`config.mk`:
```
export PLATFORM = asap7
export DESIGN_NAME = mario_hit_detector
export DESIGN_NICKNAME = d
export VERILOG_FILES = /design/src/rtl/mario_pkg.sv /design/src/rtl/mario_edge_classifier.sv /design/src/rtl/mario_hit_detector.sv
export SDC_FILE = /design/constraint.sdc
export NUM_CORES = 1
export LEC_CHECK = 0
export ABC_AREA = 1
export BUFFER_PORTS_ARGS = -buffer_cell BUFx4_ASAP7_75t_R
export CAP_MARGIN = 30
export CORE_MARGIN = 3
export CORE_UTILIZATION = 51
export CORNER = BC
export CTS_CLUSTER_DIAMETER = 20
export CTS_CLUSTER_SIZE = 8
export DETAILED_ROUTE_END_ITERATION = 16
export PLACE_DENSITY_LB_ADDON = 0.08
export SKIP_LAST_GASP = 1
export SYNTH_ARGS = -nofsm -noshare
export SYNTH_HDL_FRONTEND = slang
export SYNTH_SLANG_ARGS = --single-unit
```
`constraint.sdc`:
```
# times in ps, capacitances in fF
create_clock -name clk -period 325 [get_ports clk]
set_input_delay 32.5 -clock clk [delete_from_list [all_inputs] [get_ports clk]]
set_output_delay 32.5 -clock clk [all_outputs]
set_load 0.5 [all_outputs]
```
`src/rtl/mario_pkg.sv`:
```
// -----------------------------------------------------------------------------
// mario_pkg
// Shared definitions for the Mario hit-detection slice:
//   - hit FSM state encoding
//   - bit positions inside the 4-bit edge code (Left-Top-Right-Bottom)
//   - pixel offset and brick index widths
// -----------------------------------------------------------------------------
package mario_pkg;

    // Widths of the per-pixel inputs
    localparam int OFFSET_W    = 11;
    localparam int BRICK_IDX_W = 6;

    // Edge code bit positions, bit3..bit0 = Left, Top, Right, Bottom
    localparam int EDGE_LEFT   = 3;
    localparam int EDGE_TOP    = 2;
    localparam int EDGE_RIGHT  = 1;
    localparam int EDGE_BOTTOM = 0;

    typedef enum logic [1:0] {
        ARMED    = 2'd0,
        HIT      = 2'd1,
        COOLDOWN = 2'd2,
        FROZEN   = 2'd3
    } hit_state_t;

endpackage

```
`src/rtl/mario_edge_classifier.sv`:
```
// -----------------------------------------------------------------------------
// mario_edge_classifier
// Purely combinational: classifies a pixel offset inside the Mario sprite into
// the edge bands it falls in. Corner pixels set two bits, interior pixels
// give 4'b0000.
//
// Parameters:
//   OBJECT_WIDTH, OBJECT_HEIGHT - sprite size in pixels
//   EDGE_MARGIN                 - depth of each edge band in pixels
// Ports:
//   offsetX  in  [10:0] pixel X relative to sprite top-left
//   offsetY  in  [10:0] pixel Y relative to sprite top-left
//   edgeCode out [3:0]  Left-Top-Right-Bottom (bit3..bit0)
// -----------------------------------------------------------------------------
module mario_edge_classifier
    import mario_pkg::*;
#(
    parameter int OBJECT_WIDTH  = 64,
    parameter int OBJECT_HEIGHT = 64,
    parameter int EDGE_MARGIN   = 8
) (
    input  logic [OFFSET_W-1:0] offsetX,
    input  logic [OFFSET_W-1:0] offsetY,
    output logic [3:0]          edgeCode
);

    localparam logic [OFFSET_W-1:0] NEAR_LIM   = OFFSET_W'(EDGE_MARGIN);
    localparam logic [OFFSET_W-1:0] RIGHT_LIM  = OFFSET_W'(OBJECT_WIDTH - EDGE_MARGIN);
    localparam logic [OFFSET_W-1:0] BOTTOM_LIM = OFFSET_W'(OBJECT_HEIGHT - EDGE_MARGIN);

    always_comb begin
        edgeCode              = 4'b0000;
        edgeCode[EDGE_LEFT]   = (offsetX <  NEAR_LIM);
        edgeCode[EDGE_TOP]    = (offsetY <  NEAR_LIM);
        edgeCode[EDGE_RIGHT]  = (offsetX >= RIGHT_LIM);
        edgeCode[EDGE_BOTTOM] = (offsetY >= BOTTOM_LIM);
    end

endmodule

```
`src/rtl/mario_hit_detector.sv`:
```
// -----------------------------------------------------------------------------
// mario_hit_detector
// Watches the pixel stream for Mario overlapping a brick, border or the floor
// and issues registered one-cycle pulses (1 clk after the qualifying pixel).
// At most one event is reported per frame; a floor touch costs a life.
//
// Build option: define MARIO_HIT_COOLDOWN_EN to give Mario COOLDOWN_FRAMES
// frames of immunity after a life loss. Without it, a floor touch behaves like
// any other hit and detection re-arms on the next startOfFrame.
//
// Parameters:
//   OBJECT_WIDTH, OBJECT_HEIGHT - sprite size in pixels
//   EDGE_MARGIN                 - edge-band depth in pixels
//   COOLDOWN_FRAMES             - immunity frames after a life loss
// Ports:
//   clk, reset (async, active high)
//   startOfFrame                - 1-cycle pulse at each frame start
//   marioDrawReq, brickDrawReq, borderDrawReq, floorDrawReq - pixel owners
//   offsetX, offsetY [10:0]     - pixel offset from Mario top-left
//   brickIndex [5:0]            - brick drawn at this pixel
//   win                         - freezes detection until reset
//   collision, lifeLost, brickHit - 1-cycle pulses
//   HitEdgeCode [3:0], brickHitIndex [5:0] - held between pulses
// -----------------------------------------------------------------------------
module mario_hit_detector
    import mario_pkg::*;
#(
    parameter int OBJECT_WIDTH    = 64,
    parameter int OBJECT_HEIGHT   = 64,
    parameter int EDGE_MARGIN     = 8,
    parameter int COOLDOWN_FRAMES = 60
) (
    input  logic                   clk,
    input  logic                   reset,
    input  logic                   startOfFrame,
    input  logic                   marioDrawReq,
    input  logic                   brickDrawReq,
    input  logic                   borderDrawReq,
    input  logic                   floorDrawReq,
    input  logic [OFFSET_W-1:0]    offsetX,
    input  logic [OFFSET_W-1:0]    offsetY,
    input  logic [BRICK_IDX_W-1:0] brickIndex,
    input  logic                   win,
    output logic                   collision,
    output logic [3:0]             HitEdgeCode,
    output logic                   lifeLost,
    output logic                   brickHit,
    output logic [BRICK_IDX_W-1:0] brickHitIndex
);

    // Elaboration-time sanity check of the configuration
    if (COOLDOWN_FRAMES < 1 || EDGE_MARGIN > OBJECT_WIDTH || EDGE_MARGIN > OBJECT_HEIGHT)
    begin : g_bad_cfg
        $error("mario_hit_detector: invalid parameter combination");
    end

    hit_state_t state_q, state_d;

    logic                   collision_q, collision_d;
    logic                   life_lost_q, life_lost_d;
    logic                   brick_hit_q, brick_hit_d;
    logic [3:0]             edge_code_q, edge_code_d;
    logic [BRICK_IDX_W-1:0] brick_idx_q, brick_idx_d;

    logic [3:0] pixel_edge;
    logic       floor_overlap;
    logic       solid_overlap;

`ifdef MARIO_HIT_COOLDOWN_EN
    localparam int CNT_W = (COOLDOWN_FRAMES > 1) ? $clog2(COOLDOWN_FRAMES) : 1;
    logic [CNT_W-1:0] frame_cnt_q, frame_cnt_d;
`endif

    mario_edge_classifier #(
        .OBJECT_WIDTH  (OBJECT_WIDTH),
        .OBJECT_HEIGHT (OBJECT_HEIGHT),
        .EDGE_MARGIN   (EDGE_MARGIN)
    ) u_edge_classifier (
        .offsetX  (offsetX),
        .offsetY  (offsetY),
        .edgeCode (pixel_edge)
    );

    // Floor wins over a coincident brick/border on the same pixel
    assign floor_overlap = marioDrawReq & floorDrawReq;
    assign solid_overlap = marioDrawReq & (brickDrawReq | borderDrawReq) & ~floorDrawReq;

    always_comb begin
        state_d     = state_q;
        collision_d = 1'b0;
        life_lost_d = 1'b0;
        brick_hit_d = 1'b0;
        edge_code_d = edge_code_q;
        brick_idx_d = brick_idx_q;
`ifdef MARIO_HIT_COOLDOWN_EN
        frame_cnt_d = frame_cnt_q;
`endif

        if (win) begin
            state_d = FROZEN;
        end else begin
            unique case (state_q)
                ARMED: begin
                    if (floor_overlap) begin
                        life_lost_d = 1'b1;
`ifdef MARIO_HIT_COOLDOWN_EN
                        state_d     = COOLDOWN;
                        frame_cnt_d = '0;
`else
                        state_d     = HIT;
`endif
                    end else if (solid_overlap) begin
                        collision_d = 1'b1;
                        edge_code_d = pixel_edge;
                        state_d     = HIT;
                        if (brickDrawReq) begin
                            brick_hit_d = 1'b1;
                            brick_idx_d = brickIndex;
                        end
                    end
                end

                // Any overlap on the re-arming pixel itself is dropped
                HIT: begin
                    if (startOfFrame) begin
                        state_d = ARMED;
                    end
                end

                COOLDOWN: begin
`ifdef MARIO_HIT_COOLDOWN_EN
                    if (startOfFrame) begin
                        if (frame_cnt_q == CNT_W'(COOLDOWN_FRAMES - 1)) begin
                            state_d     = ARMED;
                            frame_cnt_d = '0;
                        end else begin
                            frame_cnt_d = frame_cnt_q + CNT_W'(1);
                        end
                    end
`else
                    // Unreachable without the cooldown option; recover safely
                    state_d = ARMED;
`endif
                end

                FROZEN: begin
                    state_d = FROZEN;
                end

                default: begin
                    state_d = ARMED;
                end
            endcase
        end
    end

    always_ff @(posedge clk or posedge reset) begin
        if (reset) begin
            state_q     <= ARMED;
            collision_q <= 1'b0;
            life_lost_q <= 1'b0;
            brick_hit_q <= 1'b0;
            edge_code_q <= 4'b0000;
            brick_idx_q <= '0;
        end else begin
            state_q     <= state_d;
            collision_q <= collision_d;
            life_lost_q <= life_lost_d;
            brick_hit_q <= brick_hit_d;
            edge_code_q <= edge_code_d;
            brick_idx_q <= brick_idx_d;
        end
    end

`ifdef MARIO_HIT_COOLDOWN_EN
    always_ff @(posedge clk or posedge reset) begin
        if (reset) begin
            frame_cnt_q <= '0;
        end else begin
            frame_cnt_q <= frame_cnt_d;
        end
    end
`endif

    assign collision     = collision_q;
    assign lifeLost      = life_lost_q;
    assign brickHit      = brick_hit_q;
    assign HitEdgeCode   = edge_code_q;
    assign brickHitIndex = brick_idx_q;

endmodule

```
==> qor.log, run 1 <==
qor: outcome.outcome completed
qor: critical_path.end_kind flop
qor: critical_path.r2r_setup_slack 169 ps
qor: routing.ant_nets 0
qor: global_routing.groute.usage.overall 3.421%
qor: synth.synthesis.area_per_instance 0.1265 um^2
qor: placed_design.place.gp.congestion 0.4647
qor: synth.synth_top_area_cell DFFASRHQNx1_ASAP7_75t_R
qor: routing.detailroute.via_count 1,017
qor: finish.n_antenna_cell 0
qor: worst_hold_path.number_of_cells_on_the_worst_hold_path 3
qor: critical_path.worstSetupStartpointType flop
qor: sta.fmax 6428 MHz
qor: cts.clock_tree.root_cell BUFx2_ASAP7_75t_R
qor: synth.ys_top_cells_by_area DFFASRHQNx1_ASAP7_75t_R, NOR2x1_ASAP7_75t_R, INVx1_ASAP7_75t_R
qor: critical_path.beginning_of_the_worst_register_to_register_path state_q[1]$_DFFE_PP0P_
qor: routing.topRoutingLayerUsed M5
qor: global_routing.global_route_congestion_overflow_total 0
qor: finish.final_area 19.80 um^2
qor: finish.layout.cells.most_common BUFx4_ASAP7_75t_R
qor: sta.setup-violations-final 0
qor: cts.cts_made_buffers 3
qor: cts.clock_path_buffers 2
qor: critical_path.r2r.worst_path.cells 5
qor: placed_design.numPortBuffers 42
qor: finish.filler_cell_count 141
qor: routing.route.detailed.drc 0
qor: pwr.leakagePower 10.73 nW
qor: synth.postSynthCellCount 108
qor: global_routing.grt_pass1_vias 1,106
qor: routing.wl_m3 135 um
qor: cts.post_cts.resized_instances 0
qor: floorplan.floorplan.core_area 24.93 um^2
qor: cts.hold_buffers 0
qor: sta.fin_skew 2.396 ps
qor: sta.hold-worst-slack 14.80 ps
qor: worst_hold_path.hold_path_end brickHitIndex[2]$_DFFE_PP0P_
qor: cts.cts_htree_levels 1
qor: placed_design.post-place-cells 199
qor: synth.yosysWarningCount 1
qor: finish.sequential_cell_area 5.686 um^2
qor: floorplan.die_h 11.18 um
qor: global_routing.first_pass_grt_wire_length 522 um
qor: routing.wl_per_cell 1.660 um
qor: cts.cts_setup_buffers 0
qor: critical_path.critPathArrivalTime 175 ps
qor: flow_run.cap_viol_max_count 0
qor: synth.synth_seq_area_share 41.62%
qor: finish.layout.cells.non_filler 203
qor: finish.post_route_cells_drive_above_1_share 35.33%
qor: routing.avgViaCountPerCell 5.010
qor: routing.drt_first_iter_violations 23
qor: synth.synth_top_area_share 41.62%
qor: floorplan.floorplan.initialDensity 54.79%
qor: routing.first_pass_iters 4
qor: sta.worst_slew_pin_slew 92.08 ps
qor: worst_hold_path.hp-class input pin to flop
qor: sta.max_slew_margin 71.22%
qor: sta.finalWorstPathRequiredPeriod 155.6 ps
qor: sta.setup_repair_after_global_routing_missed_its_margin false
qor: global_routing.pin_count_of_the_biggest_net_entering_global_routing 16
qor: cts.clkSlewWorstSetupHoldPaths 22 ps
qor: routing.wl_m2 81 um
qor: floorplan.ios 49
qor: cts.cts_tree built
qor: routing.m4_length 63 um
qor: routing.aggregate_routed_wire_length 337 um
qor: sta.finalSetupTns 0 ps
qor: critical_path.reg2reg_to brickHitIndex[1]$_DFFE_PP0P_
qor: placed_design.cell_area_after_placement 19.35 um^2
qor: floorplan.floorplan_die_width 11.18 um
qor: placed_design.place_hpwl 310.1 um
qor: worst_hold_path.hold_start brickIndex[2]
qor: critical_path.crit_fanout 7
qor: critical_path.worstPathRequired 344 ps
qor: finish.syn2layout_area_growth 44.94%
qor: synth.synth_seq_cells 15
qor: synth.synth.cell_area 13.66 um^2
qor: pwr.design_power_total 0.1230 mW
qor: finish.layout.cells.most_common_list BUFx4_ASAP7_75t_R, INVx1_ASAP7_75t_R, NOR2x1_ASAP7_75t_R, DFFASRHQNx1_ASAP7_75t_R, TIEHIx1_ASAP7_75t_R
qor: floorplan.floorplan.die_area 124.9 um^2
qor: pwr.power_density 6211 nW/um^2
qor: sta.timing.final.hold_violations 0
qor: critical_path.criticalPathCategory flop to flop
qor: cts.latest_clock_arrival_within_the_worst_skew_pair 32 ps
qor: floorplan.placement_rows 18
qor: synth.ys_types 19
qor: pwr.vdd_drop_max 3.077 mV
qor: sta.drv_slew 0
qor: cts.tritoncts_num_sinks 15
qor: finish.finalNetCount 204
qor: finish.multiInputGateArea 6.328 um^2
qor: sta.timing.final.crit_share 47.86%
==> logic make-up after synthesis <==
kind of cell    synth area share [%]
compound gates                 11.42
flops                          41.62
other cells                   0.3202
simple gates                   34.90
buf+inv                        11.74
==> flip-flops by register name, summed over array words and instances, names as in the netlist <==
| signal | count |
|---|---|
| state_q | 2 |
| brickHitIndex | 6 |
| brickHit | 1 |
| collision | 1 |
| lifeLost | 1 |
| HitEdgeCode | 4 |
==> critical path, stage by stage, from the launching register on <==
cell                     delay [ps]
DFFASRHQNx1_ASAP7_75t_R          50
NAND2x1_ASAP7_75t_R              18
NOR2x1_ASAP7_75t_R               22
NAND3x2_ASAP7_75t_R              29
NOR2x1_ASAP7_75t_R               13
NOR2x1_ASAP7_75t_R                9
==> Yosys cell counts, drive strengths merged <==
cell type	number
OA21	1
OAI21	5
NOR2	21
OR3	1
DFFASRHQN	15
TIEHI	1
NAND3	2
AOI21	6
NAND2	13
BUF	1
AO21	2
OR4	2
AND3	4
INV	30
AND2	4
==> metrics by stage <==
step | utilization [%] | setup slack (ps)
finish | 79.42 | 169.4
global placement | 77.60 | 175.6
CTS | 79.42 | 169.0
global route | 79.42 | 165.1
detailed placement | 77.60 | 172.7
floorplan | - | 182.2
==> final cells by class <==
class	count	area share [%]
clock buffers	4	2.283
inverters	30	6.775
multi-input cells	61	31.96
flip-flops and latches	15	28.72
well taps	36	5.302
tie cells	15	3.314
repair buffers	42	21.65
==> worst max path at each step <==
stage | cells after the start | end | slack (ps) | from
detailed placement | 5 | brickHitIndex[3]$_DFFE_PP0P_ | 173 | state_q[1]$_DFFE_PP0P_
CTS | 5 | brickHitIndex[1]$_DFFE_PP0P_ | 169 | state_q[1]$_DFFE_PP0P_
global route | 5 | brickHitIndex[1]$_DFFE_PP0P_ | 165 | state_q[1]$_DFFE_PP0P_
finish | 5 | brickHitIndex[1]$_DFFE_PP0P_ | 169 | state_q[1]$_DFFE_PP0P_
floorplan | 5 | brickHitIndex[0]$_DFFE_PP0P_ | 182 | state_q[1]$_DFFE_PP0P_
global placement | 7 | HitEdgeCode[0]$_DFFE_PP0P_ | 176 | brickDrawReq
==> per-layer routing <==
metal | track usage, % | vias up
M7 | 0 | -
M6 | 0 | 0
M5 | 3.368 | 0
M4 | 3.629 | 28
M3 | 5.824 | 62
M2 | 4.525 | 509
M1 | - | 418
==> report_power, final <==
part	internal [mW]	switching, mW	leakage, nW
logic	0.0140	0.0123	8.82
clock network	0.0332	0.0236	0.359
registers	0.0400	0.00000124	1.55
total	0.0871	0.0359	10.7
Power figures use the tool's default switching activity.
==> inputs of run 2 (changes only) <==
--- a/config.mk
+++ b/config.mk
@@ -9,7 +9,7 @@
 export BUFFER_PORTS_ARGS = -buffer_cell BUFx4_ASAP7_75t_R
 export CAP_MARGIN = 30
 export CORE_MARGIN = 3
-export CORE_UTILIZATION = 51
+export CORE_UTILIZATION = 48
 export CORNER = BC
 export CTS_CLUSTER_DIAMETER = 20
 export CTS_CLUSTER_SIZE = 8
==> constraint.sdc (replaced) <==
# times in ps, capacitances in fF
create_clock -name clk -period 160 [get_ports clk]
set_input_delay 16 -clock clk [delete_from_list [all_inputs] [get_ports clk]]
set_output_delay 16 -clock clk [all_outputs]
set_load 0.5 [all_outputs]
==> qor.log, run 2 (synthesis gave the netlist of run 1 again) <==
qor: critical_path.criticalPathCategory flop to flop [unchanged]
qor: worst_hold_path.hp-class input pin to flop [unchanged]
qor: finish.layout.cells.most_common BUFx4_ASAP7_75t_R [unchanged]
qor: placed_design.numPortBuffers 42 [unchanged]
qor: critical_path.worstSetupStartpointType flop [unchanged]
qor: placed_design.post-place-cells 199 [unchanged]
qor: cts.clock_tree.root_cell BUFx2_ASAP7_75t_R [unchanged]
qor: floorplan.die_h 11.33 um [was 11.18 um]
qor: finish.syn2layout_area_growth 45.90% [was 44.94%]
qor: flow_run.cap_viol_max_count 0 [unchanged]
qor: routing.route.detailed.drc 0 [unchanged]
qor: global_routing.grt_util_m4 3.429% [was 3.629%]
qor: cts.latest_clock_arrival_within_the_worst_skew_pair 31 ps [was 32 ps]
qor: finish.layout.cells.most_common_list BUFx4_ASAP7_75t_R, INVx1_ASAP7_75t_R, NOR2x1_ASAP7_75t_R, DFFASRHQNx1_ASAP7_75t_R, TIEHIx1_ASAP7_75t_R [unchanged]
qor: routing.avgViaCountPerCell 5.159 [was 5.010]
qor: critical_path.crit_fanout 7 [unchanged]
qor: floorplan.ios 49 [unchanged]
qor: cts.tritoncts_num_sinks 15 [unchanged]
qor: finish.post_route_cells_drive_above_1_share 36.84% [was 35.33%]
qor: critical_path.cp_cell_sequence NAND2x1 > NOR2x1 > NAND3x2 > NOR2x1 > NOR2x1 [unchanged]
qor: finish.layout.cells.non_filler 207 [was 203]
qor: floorplan.floorplan.initialDensity 53.12% [was 54.79%]
qor: pwr.design_power_total 0.2134 mW [was 0.1230 mW]
qor: routing.wl_per_cell 1.667 um [was 1.660 um]
qor: routing.ant_nets 0 [unchanged]
qor: cts.cts_htree_levels 1 [unchanged]
qor: placed_design.place.gp.congestion 0.4830 [was 0.4647]
qor: critical_path.worstPathRequired 179 ps [was 344 ps]
qor: sta.worst_slew_pin_slew 91.78 ps [was 92.08 ps]
qor: floorplan.floorplan.die_area 128.5 um^2 [was 124.9 um^2]
qor: floorplan.floorplan_die_width 11.33 um [was 11.18 um]
qor: pwr.vdd_drop_max 6.684 mV [was 3.077 mV]
qor: cts.post_cts.resized_instances 0 [unchanged]
qor: global_routing.grt_busiest_layer M3 [unchanged]
qor: floorplan.placement_rows 18 [unchanged]
qor: critical_path.worst_path_max_delay_cell DFFASRHQNx1_ASAP7_75t_R [unchanged]
qor: global_routing.first_pass_grt_wire_length 525 um [was 522 um]
qor: sta.finalWorstPathRequiredPeriod 152.0 ps [was 155.6 ps]
qor: sta.fin_skew 0.8791 ps [was 2.396 ps]
qor: finish.finalNetCount 208 [was 204]
qor: global_routing.pin_count_of_the_biggest_net_entering_global_routing 16 [unchanged]
qor: sta.finalSetupTns 0 ps [unchanged]
qor: critical_path.critPathArrivalTime 171 ps [was 175 ps]
qor: global_routing.groute.usage.overall 3.392% [was 3.421%]
qor: sta.setup-violations-final 0 [unchanged]
qor: global_routing.grt_pass1_vias 1,111 [was 1,106]
qor: routing.detailroute.via_count 1,068 [was 1,017]
qor: global_routing.grtUsagem2 4.591% [was 4.525%]
qor: sta.timing.final.crit_share 95.00% [was 47.86%]
qor: pwr.power_density 10,710 nW/um^2 [was 6211 nW/um^2]
qor: critical_path.cpMostUsedCell NOR2x1_ASAP7_75t_R [unchanged]
qor: finish.sequential_cell_area 5.686 um^2 [unchanged]
qor: cts.clock_path_buffers 2 [unchanged]
qor: finish.n_antenna_cell 0 [unchanged]
qor: sta.setup_repair_after_global_routing_missed_its_margin false [unchanged]
qor: cts.cts_made_buffers 3 [unchanged]
qor: routing.aggregate_routed_wire_length 345 um [was 337 um]
qor: finish.filler_cell_count 147 [was 141]
qor: cts.cts_tree built [unchanged]
qor: sta.fmax 6579 MHz [was 6428 MHz]
qor: global_routing.globalRoutem3Util 6.058% [was 5.824%]
qor: critical_path.max_stage_delay 49 ps [was 50 ps]
qor: critical_path.end_kind flop [unchanged]
qor: placed_design.cell_area_after_placement 19.35 um^2 [unchanged]
qor: cts.clkSlewWorstSetupHoldPaths 20 ps [was 22 ps]
qor: placed_design.place_hpwl 311.8 um [was 310.1 um]
qor: finish.final_area 19.93 um^2 [was 19.80 um^2]
qor: global_routing.global_route_congestion_overflow_total 0 [unchanged]
qor: finish.largest_reg_flops 6 [unchanged]
qor: outcome.outcome completed [unchanged]
qor: sta.timing.final.hold_violations 0 [unchanged]
qor: pwr.leakagePower 10.72 nW [was 10.73 nW]
qor: sta.max_slew_margin 71.32% [was 71.22%]
qor: routing.first_pass_iters 2 [was 4]
qor: finish.multiInputGateArea 6.328 um^2 [unchanged]
qor: floorplan.floorplan.core_area 25.72 um^2 [was 24.93 um^2]
qor: routing.drt_first_iter_violations 35 [was 23]
qor: sta.drv_slew 0 [unchanged]
[run 2: cell type report]
cell class	count	share of cell area (%)
multi-input cells	61	31.75
repair buffers	46	22.97
clock buffers	4	1.463
tie cells	15	3.292
flip-flops and latches	15	28.53
inverters	30	6.730
well taps	36	5.267
[run 2: critical path: cells and delay by family, from the launching register on]
| family | cells | cell delay, ps |
|---|---|---|
| simple gates | 5 | 89 |
| flops | 1 | 49 |
[run 2: metrics by stage]
step                setup WS [ps]  hold WS, ps  util [%]
floorplan                   17.20        17.60         -
global placement            9.797        35.40     75.23
detailed placement          5.988        35.99     75.23
CTS                         3.381      0.03465     77.21
global route                1.057      0.06909     77.49
finish                      8.000       0.2233     77.49
[run 2: timing repair]
| action | CTS | global route |
|---|---|---|
| setup buffers | 0 | 0 |
| endpoints found under the setup margin | 0 | 6 |
| hold buffers | 3 | 1 |
| endpoints found under the hold margin | 3 | 1 |
[run 2: path summary, 6_finish.rpt]
path / startpoint / depth (start not counted) / slack [ps] / to
max reg2reg: state_q[1]$_DFFE_PP0P_ / 5 / 8 / brickHitIndex[0]$_DFFE_PP0P_
max: state_q[1]$_DFFE_PP0P_ / 5 / 8 / brickHitIndex[0]$_DFFE_PP0P_
min in group asynchronous: reset / 2 / 7 / HitEdgeCode[3]$_DFFE_PP0P_
min: brickIndex[0] / 3 / 0.2 / brickHitIndex[0]$_DFFE_PP0P_
max in group asynchronous: reset / 2 / 135 / HitEdgeCode[1]$_DFFE_PP0P_
min reg2reg: brickHitIndex[5]$_DFFE_PP0P_ / 3 / 49 / brickHitIndex[5]$_DFFE_PP0P_
[run 2: per-layer routing]
layer  up-vias  wire length, um
M1         427                -
M2         539               87
M3          74              145
M4          28               58
M5           0               54
M6           0                0
M7           -                0
[run 2: report_power, final]
group / internal, mW / switching, mW / leakage [nW]
Clock: 0.0333 / 0.0431 / 0.174
Sequential: 0.0814 / 0.00000240 / 1.55
Combinational: 0.0300 / 0.0256 / 9.00
Total: 0.145 / 0.0688 / 10.7
==> inputs of run 3 (changes only) <==
--- a/config.mk
+++ b/config.mk
@@ -5,11 +5,10 @@
 export SDC_FILE = /design/constraint.sdc
 export NUM_CORES = 1
 export LEC_CHECK = 0
-export ABC_AREA = 1
 export BUFFER_PORTS_ARGS = -buffer_cell BUFx4_ASAP7_75t_R
 export CAP_MARGIN = 30
 export CORE_MARGIN = 3
-export CORE_UTILIZATION = 48
+export CORE_UTILIZATION = 44
 export CORNER = BC
 export CTS_CLUSTER_DIAMETER = 20
 export CTS_CLUSTER_SIZE = 8
==> qor.log, run 3 <==
qor: routing.wl_m3 125 um [was 145 um]
qor: synth.postSynthCellCount 74 [was 108]
qor: outcome.outcome completed [unchanged]
qor: finish.n_antenna_cell 0 [unchanged]
qor: sta.finalSetupTns 0 ps [unchanged]
qor: sta.fmax 6596 MHz [was 6579 MHz]
qor: floorplan.ios 49 [unchanged]
qor: routing.wl_per_cell 1.756 um [was 1.667 um]
qor: synth.synth_top_area_share 54.24% [was 41.62%]
qor: pwr.vdd_drop_max 6.156 mV [was 6.684 mV]
qor: global_routing.global_route_congestion_overflow_total 0 [unchanged]
qor: global_routing.globalRoutem3Util 5.376% [was 6.058%]
qor: sta.drv_slew 0 [unchanged]
qor: cts.cts_htree_levels 1 [unchanged]
qor: cts.tritoncts_num_sinks 15 [unchanged]
qor: critical_path.end_kind flop [unchanged]
qor: finish.post_route_cells_drive_above_1_share 52.90% [was 36.84%]
qor: sta.timing.final.crit_share 94.75% [was 95.00%]
qor: synth.synth.cell_area 10.48 um^2 [was 13.66 um^2]
qor: critical_path.critPathArrivalTime 170 ps [was 171 ps]
qor: sta.worst_slew_pin_slew 89.79 ps [was 91.78 ps]
qor: routing.avgViaCountPerCell 5.192 [was 5.159]
qor: placed_design.preCtsSetupSlack 5.273 ps [was 5.988 ps]
qor: cts.clkSlewWorstSetupHoldPaths 18 ps [was 20 ps]
qor: synth.synthesis.area_per_instance 0.1417 um^2 [was 0.1265 um^2]
qor: pwr.power_density 11,440 nW/um^2 [was 10,710 nW/um^2]
qor: placed_design.place_hpwl 273.1 um [was 311.8 um]
qor: critical_path.criticalPathCategory flop to flop [unchanged]
qor: global_routing.grt_util_m4 2.678% [was 3.429%]
qor: floorplan.floorplan_die_width 10.88 um [was 11.33 um]
qor: critical_path.worstSetupStartpointType flop [unchanged]
qor: finish.layout.cells.most_common_list BUFx4_ASAP7_75t_R, INVx1_ASAP7_75t_R, DFFASRHQNx1_ASAP7_75t_R, TIEHIx1_ASAP7_75t_R, OA21x2_ASAP7_75t_R [was BUFx4_ASAP7_75t_R, INVx1_ASAP7_75t_R, NOR2x1_ASAP7_75t_R, DFFASRHQNx1_ASAP7_75t_R, TIEHIx1_ASAP7_75t_R]
qor: floorplan.floorplan.initialDensity 47.52% [was 53.12%]
qor: worst_hold_path.hp-class input pin to flop [unchanged]
qor: cts.clock_tree.root_cell BUFx2_ASAP7_75t_R [unchanged]
qor: placed_design.place.gp.congestion 0.4828 [was 0.4830]
qor: sta.max_slew_margin 71.94% [was 71.32%]
qor: routing.detailroute.via_count 893 [was 1,068]
qor: routing.wl_m2 76 um [was 87 um]
qor: flow_run.cap_viol_max_count 0 [unchanged]
qor: cts.cts_tree built [unchanged]
qor: synth.synth.most_common_cell INVx1_ASAP7_75t_R [unchanged]
qor: routing.drt_first_iter_violations 25 [was 35]
qor: placed_design.numPortBuffers 42 [unchanged]
qor: routing.aggregate_routed_wire_length 302 um [was 345 um]
qor: sta.setup_repair_after_global_routing_missed_its_margin false [unchanged]
qor: sta.finalWorstPathRequiredPeriod 151.6 ps [was 152.0 ps]
qor: synth.synth_seq_cells 15 [unchanged]
qor: global_routing.grt_busiest_layer M3 [unchanged]
qor: synth.ys_types 20 [was 19]
qor: finish.utilization 77.53% [was 77.49%]
qor: cts.latest_clock_arrival_within_the_worst_skew_pair 31 ps [about the same]
qor: floorplan.floorplan.core_area 22.06 um^2 [was 25.72 um^2]
qor: placed_design.cell_area_after_placement 16.49 um^2 [was 19.35 um^2]
qor: cts.cts_made_buffers 3 [unchanged]
qor: global_routing.pin_count_of_the_biggest_net_entering_global_routing 16 [unchanged]
qor: pwr.leakagePower 9.862 nW [was 10.72 nW]
qor: finish.final_area 17.10 um^2 [was 19.93 um^2]
qor: cts.clock_path_buffers 2 [unchanged]
qor: finish.layout.cells.most_common BUFx4_ASAP7_75t_R [unchanged]
qor: critical_path.worstPathRequired 179 ps [about the same]
qor: synth.yosys-top-cells-count INVx1_ASAP7_75t_R, DFFASRHQNx1_ASAP7_75t_R, OA21x2_ASAP7_75t_R, OR2x2_ASAP7_75t_R, NAND2x1_ASAP7_75t_R [was INVx1_ASAP7_75t_R, NOR2x1_ASAP7_75t_R, DFFASRHQNx1_ASAP7_75t_R, NAND2x1_ASAP7_75t_R, AOI21x1_ASAP7_75t_R]
qor: routing.first_pass_iters 2 [unchanged]
qor: sta.setup-violations-final 0 [unchanged]
qor: floorplan.placement_rows 17 [was 18]
qor: global_routing.grtUsagem2 4.214% [was 4.591%]
qor: sta.setup_ws 8.403 ps [was 8.000 ps]
qor: global_routing.groute.usage.overall 3.134% [was 3.392%]
qor: floorplan.die_h 10.88 um [was 11.33 um]
qor: finish.finalNetCount 175 [was 208]
qor: synth.proportion_of_register_bits_with_asynchronous_set_or_reset_after_synthesis 100.0% [unchanged]
qor: global_routing.grt_pass1_vias 929 [was 1,111]
qor: synth.yosysWarningCount 1 [unchanged]
qor: critical_path.crit_fanout 7 [unchanged]
qor: sta.timing.final.hold_violations 0 [unchanged]
qor: synth.synth_seq_area_share 54.24% [was 41.62%]
qor: synth.ys_top_cells_by_area DFFASRHQNx1_ASAP7_75t_R, OA21x2_ASAP7_75t_R, INVx1_ASAP7_75t_R [was DFFASRHQNx1_ASAP7_75t_R, NOR2x1_ASAP7_75t_R, INVx1_ASAP7_75t_R]
qor: floorplan.floorplan.die_area 118.4 um^2 [was 128.5 um^2]
qor: routing.m4_length 44 um [was 58 um]
qor: routing.route.detailed.drc 0 [unchanged]
qor: finish.syn2layout_area_growth 63.14% [was 45.90%]
qor: routing.ant_nets 0 [unchanged]
qor: synth.synth_top_area_cell DFFASRHQNx1_ASAP7_75t_R [unchanged]
qor: synth.synth_ff_type DFFASRHQNx1_ASAP7_75t_R [unchanged]
qor: sta.fin_skew 1.506 ps [was 0.8791 ps]
qor: global_routing.first_pass_grt_wire_length 462 um [was 525 um]
qor: finish.largest_reg_flops 6 [unchanged]
[run 3: metrics by stage]
stage / total power, mW / hold WS (ps) / std cells
finish: 0.1956 / 5.203 / 172
global route: 0.2022 / 3.912 / 172
CTS: 0.1966 / 3.436 / 172
detailed placement: 0.1206 / 34.50 / 166
global placement: 0.1202 / 34.56 / 166
floorplan: 0.09274 / 14.87 / 88
[run 3: layer usage]
layer	share of wire (%)	vias up
M7	0	-
M1	-	348
M2	25	452
M3	41	57
M4	15	34
M6	0	0
M5	18	2
[run 3: power breakdown]
group / switching, mW / total, mW / internal (mW)
clock: 0.0433 / 0.0766 / 0.0333
sequential: 0 / 0.0813 / 0.0813
combinational: 0.0139 / 0.0377 / 0.0238
[run 3: logic make-up (layout without fill, tap and decap cells)]
group           count (synthesis)  after routing  synth area share [%]
other cells                     1             15                0.4172
compound gates                 13             13                 13.07
flops                          15             15                 54.24
buf+inv                        20             70                 9.736
simple gates                   25             25                 22.53
[run 3: repair_timing]
item	in CTS	in global routing
setup buffers	0	1
hold buffers	2	0
hold endpoints to repair	1	0
setup endpoints to repair	0	10
resized for setup	0	1
[run 3: worst paths after layout]
kind	startpoint	to	slack, ps	depth (start not counted)
worst min register to register	state_q[0]$_DFFE_PP0P_	state_q[1]$_DFFE_PP0P_	44	1
worst max-delay path	state_q[1]$_DFFE_PP0P_	brickHitIndex[3]$_DFFE_PP0P_	8	4
worst min-delay path	win	state_q[1]$_DFFE_PP0P_	5	3
min in group asynchronous	reset	HitEdgeCode[0]$_DFFE_PP0P_	6	2
worst max register to register	state_q[1]$_DFFE_PP0P_	brickHitIndex[3]$_DFFE_PP0P_	8	4
max in group asynchronous	reset	brickHitIndex[1]$_DFFE_PP0P_	136	2
[run 3: final cells by class]
cell class / count / area, um^2
tie: 15 / 0.6561
timing repair buffer: 47 / 4.695
clock buffer: 4 / 0.2916
inverter: 19 / 0.8748
multi-input combinational: 38 / 3.907
sequential: 15 / 5.686
tap: 34 / 0.9914
fill: 113 / 4.957
[run 3: worst max-delay path, stage by stage, from the launching register on]
cell,delay (ps)
DFFASRHQNx1_ASAP7_75t_R,49
NAND2x1_ASAP7_75t_R,8
OR5x2_ASAP7_75t_R,51
INVx4_ASAP7_75t_R,13
OA21x2_ASAP7_75t_R,17
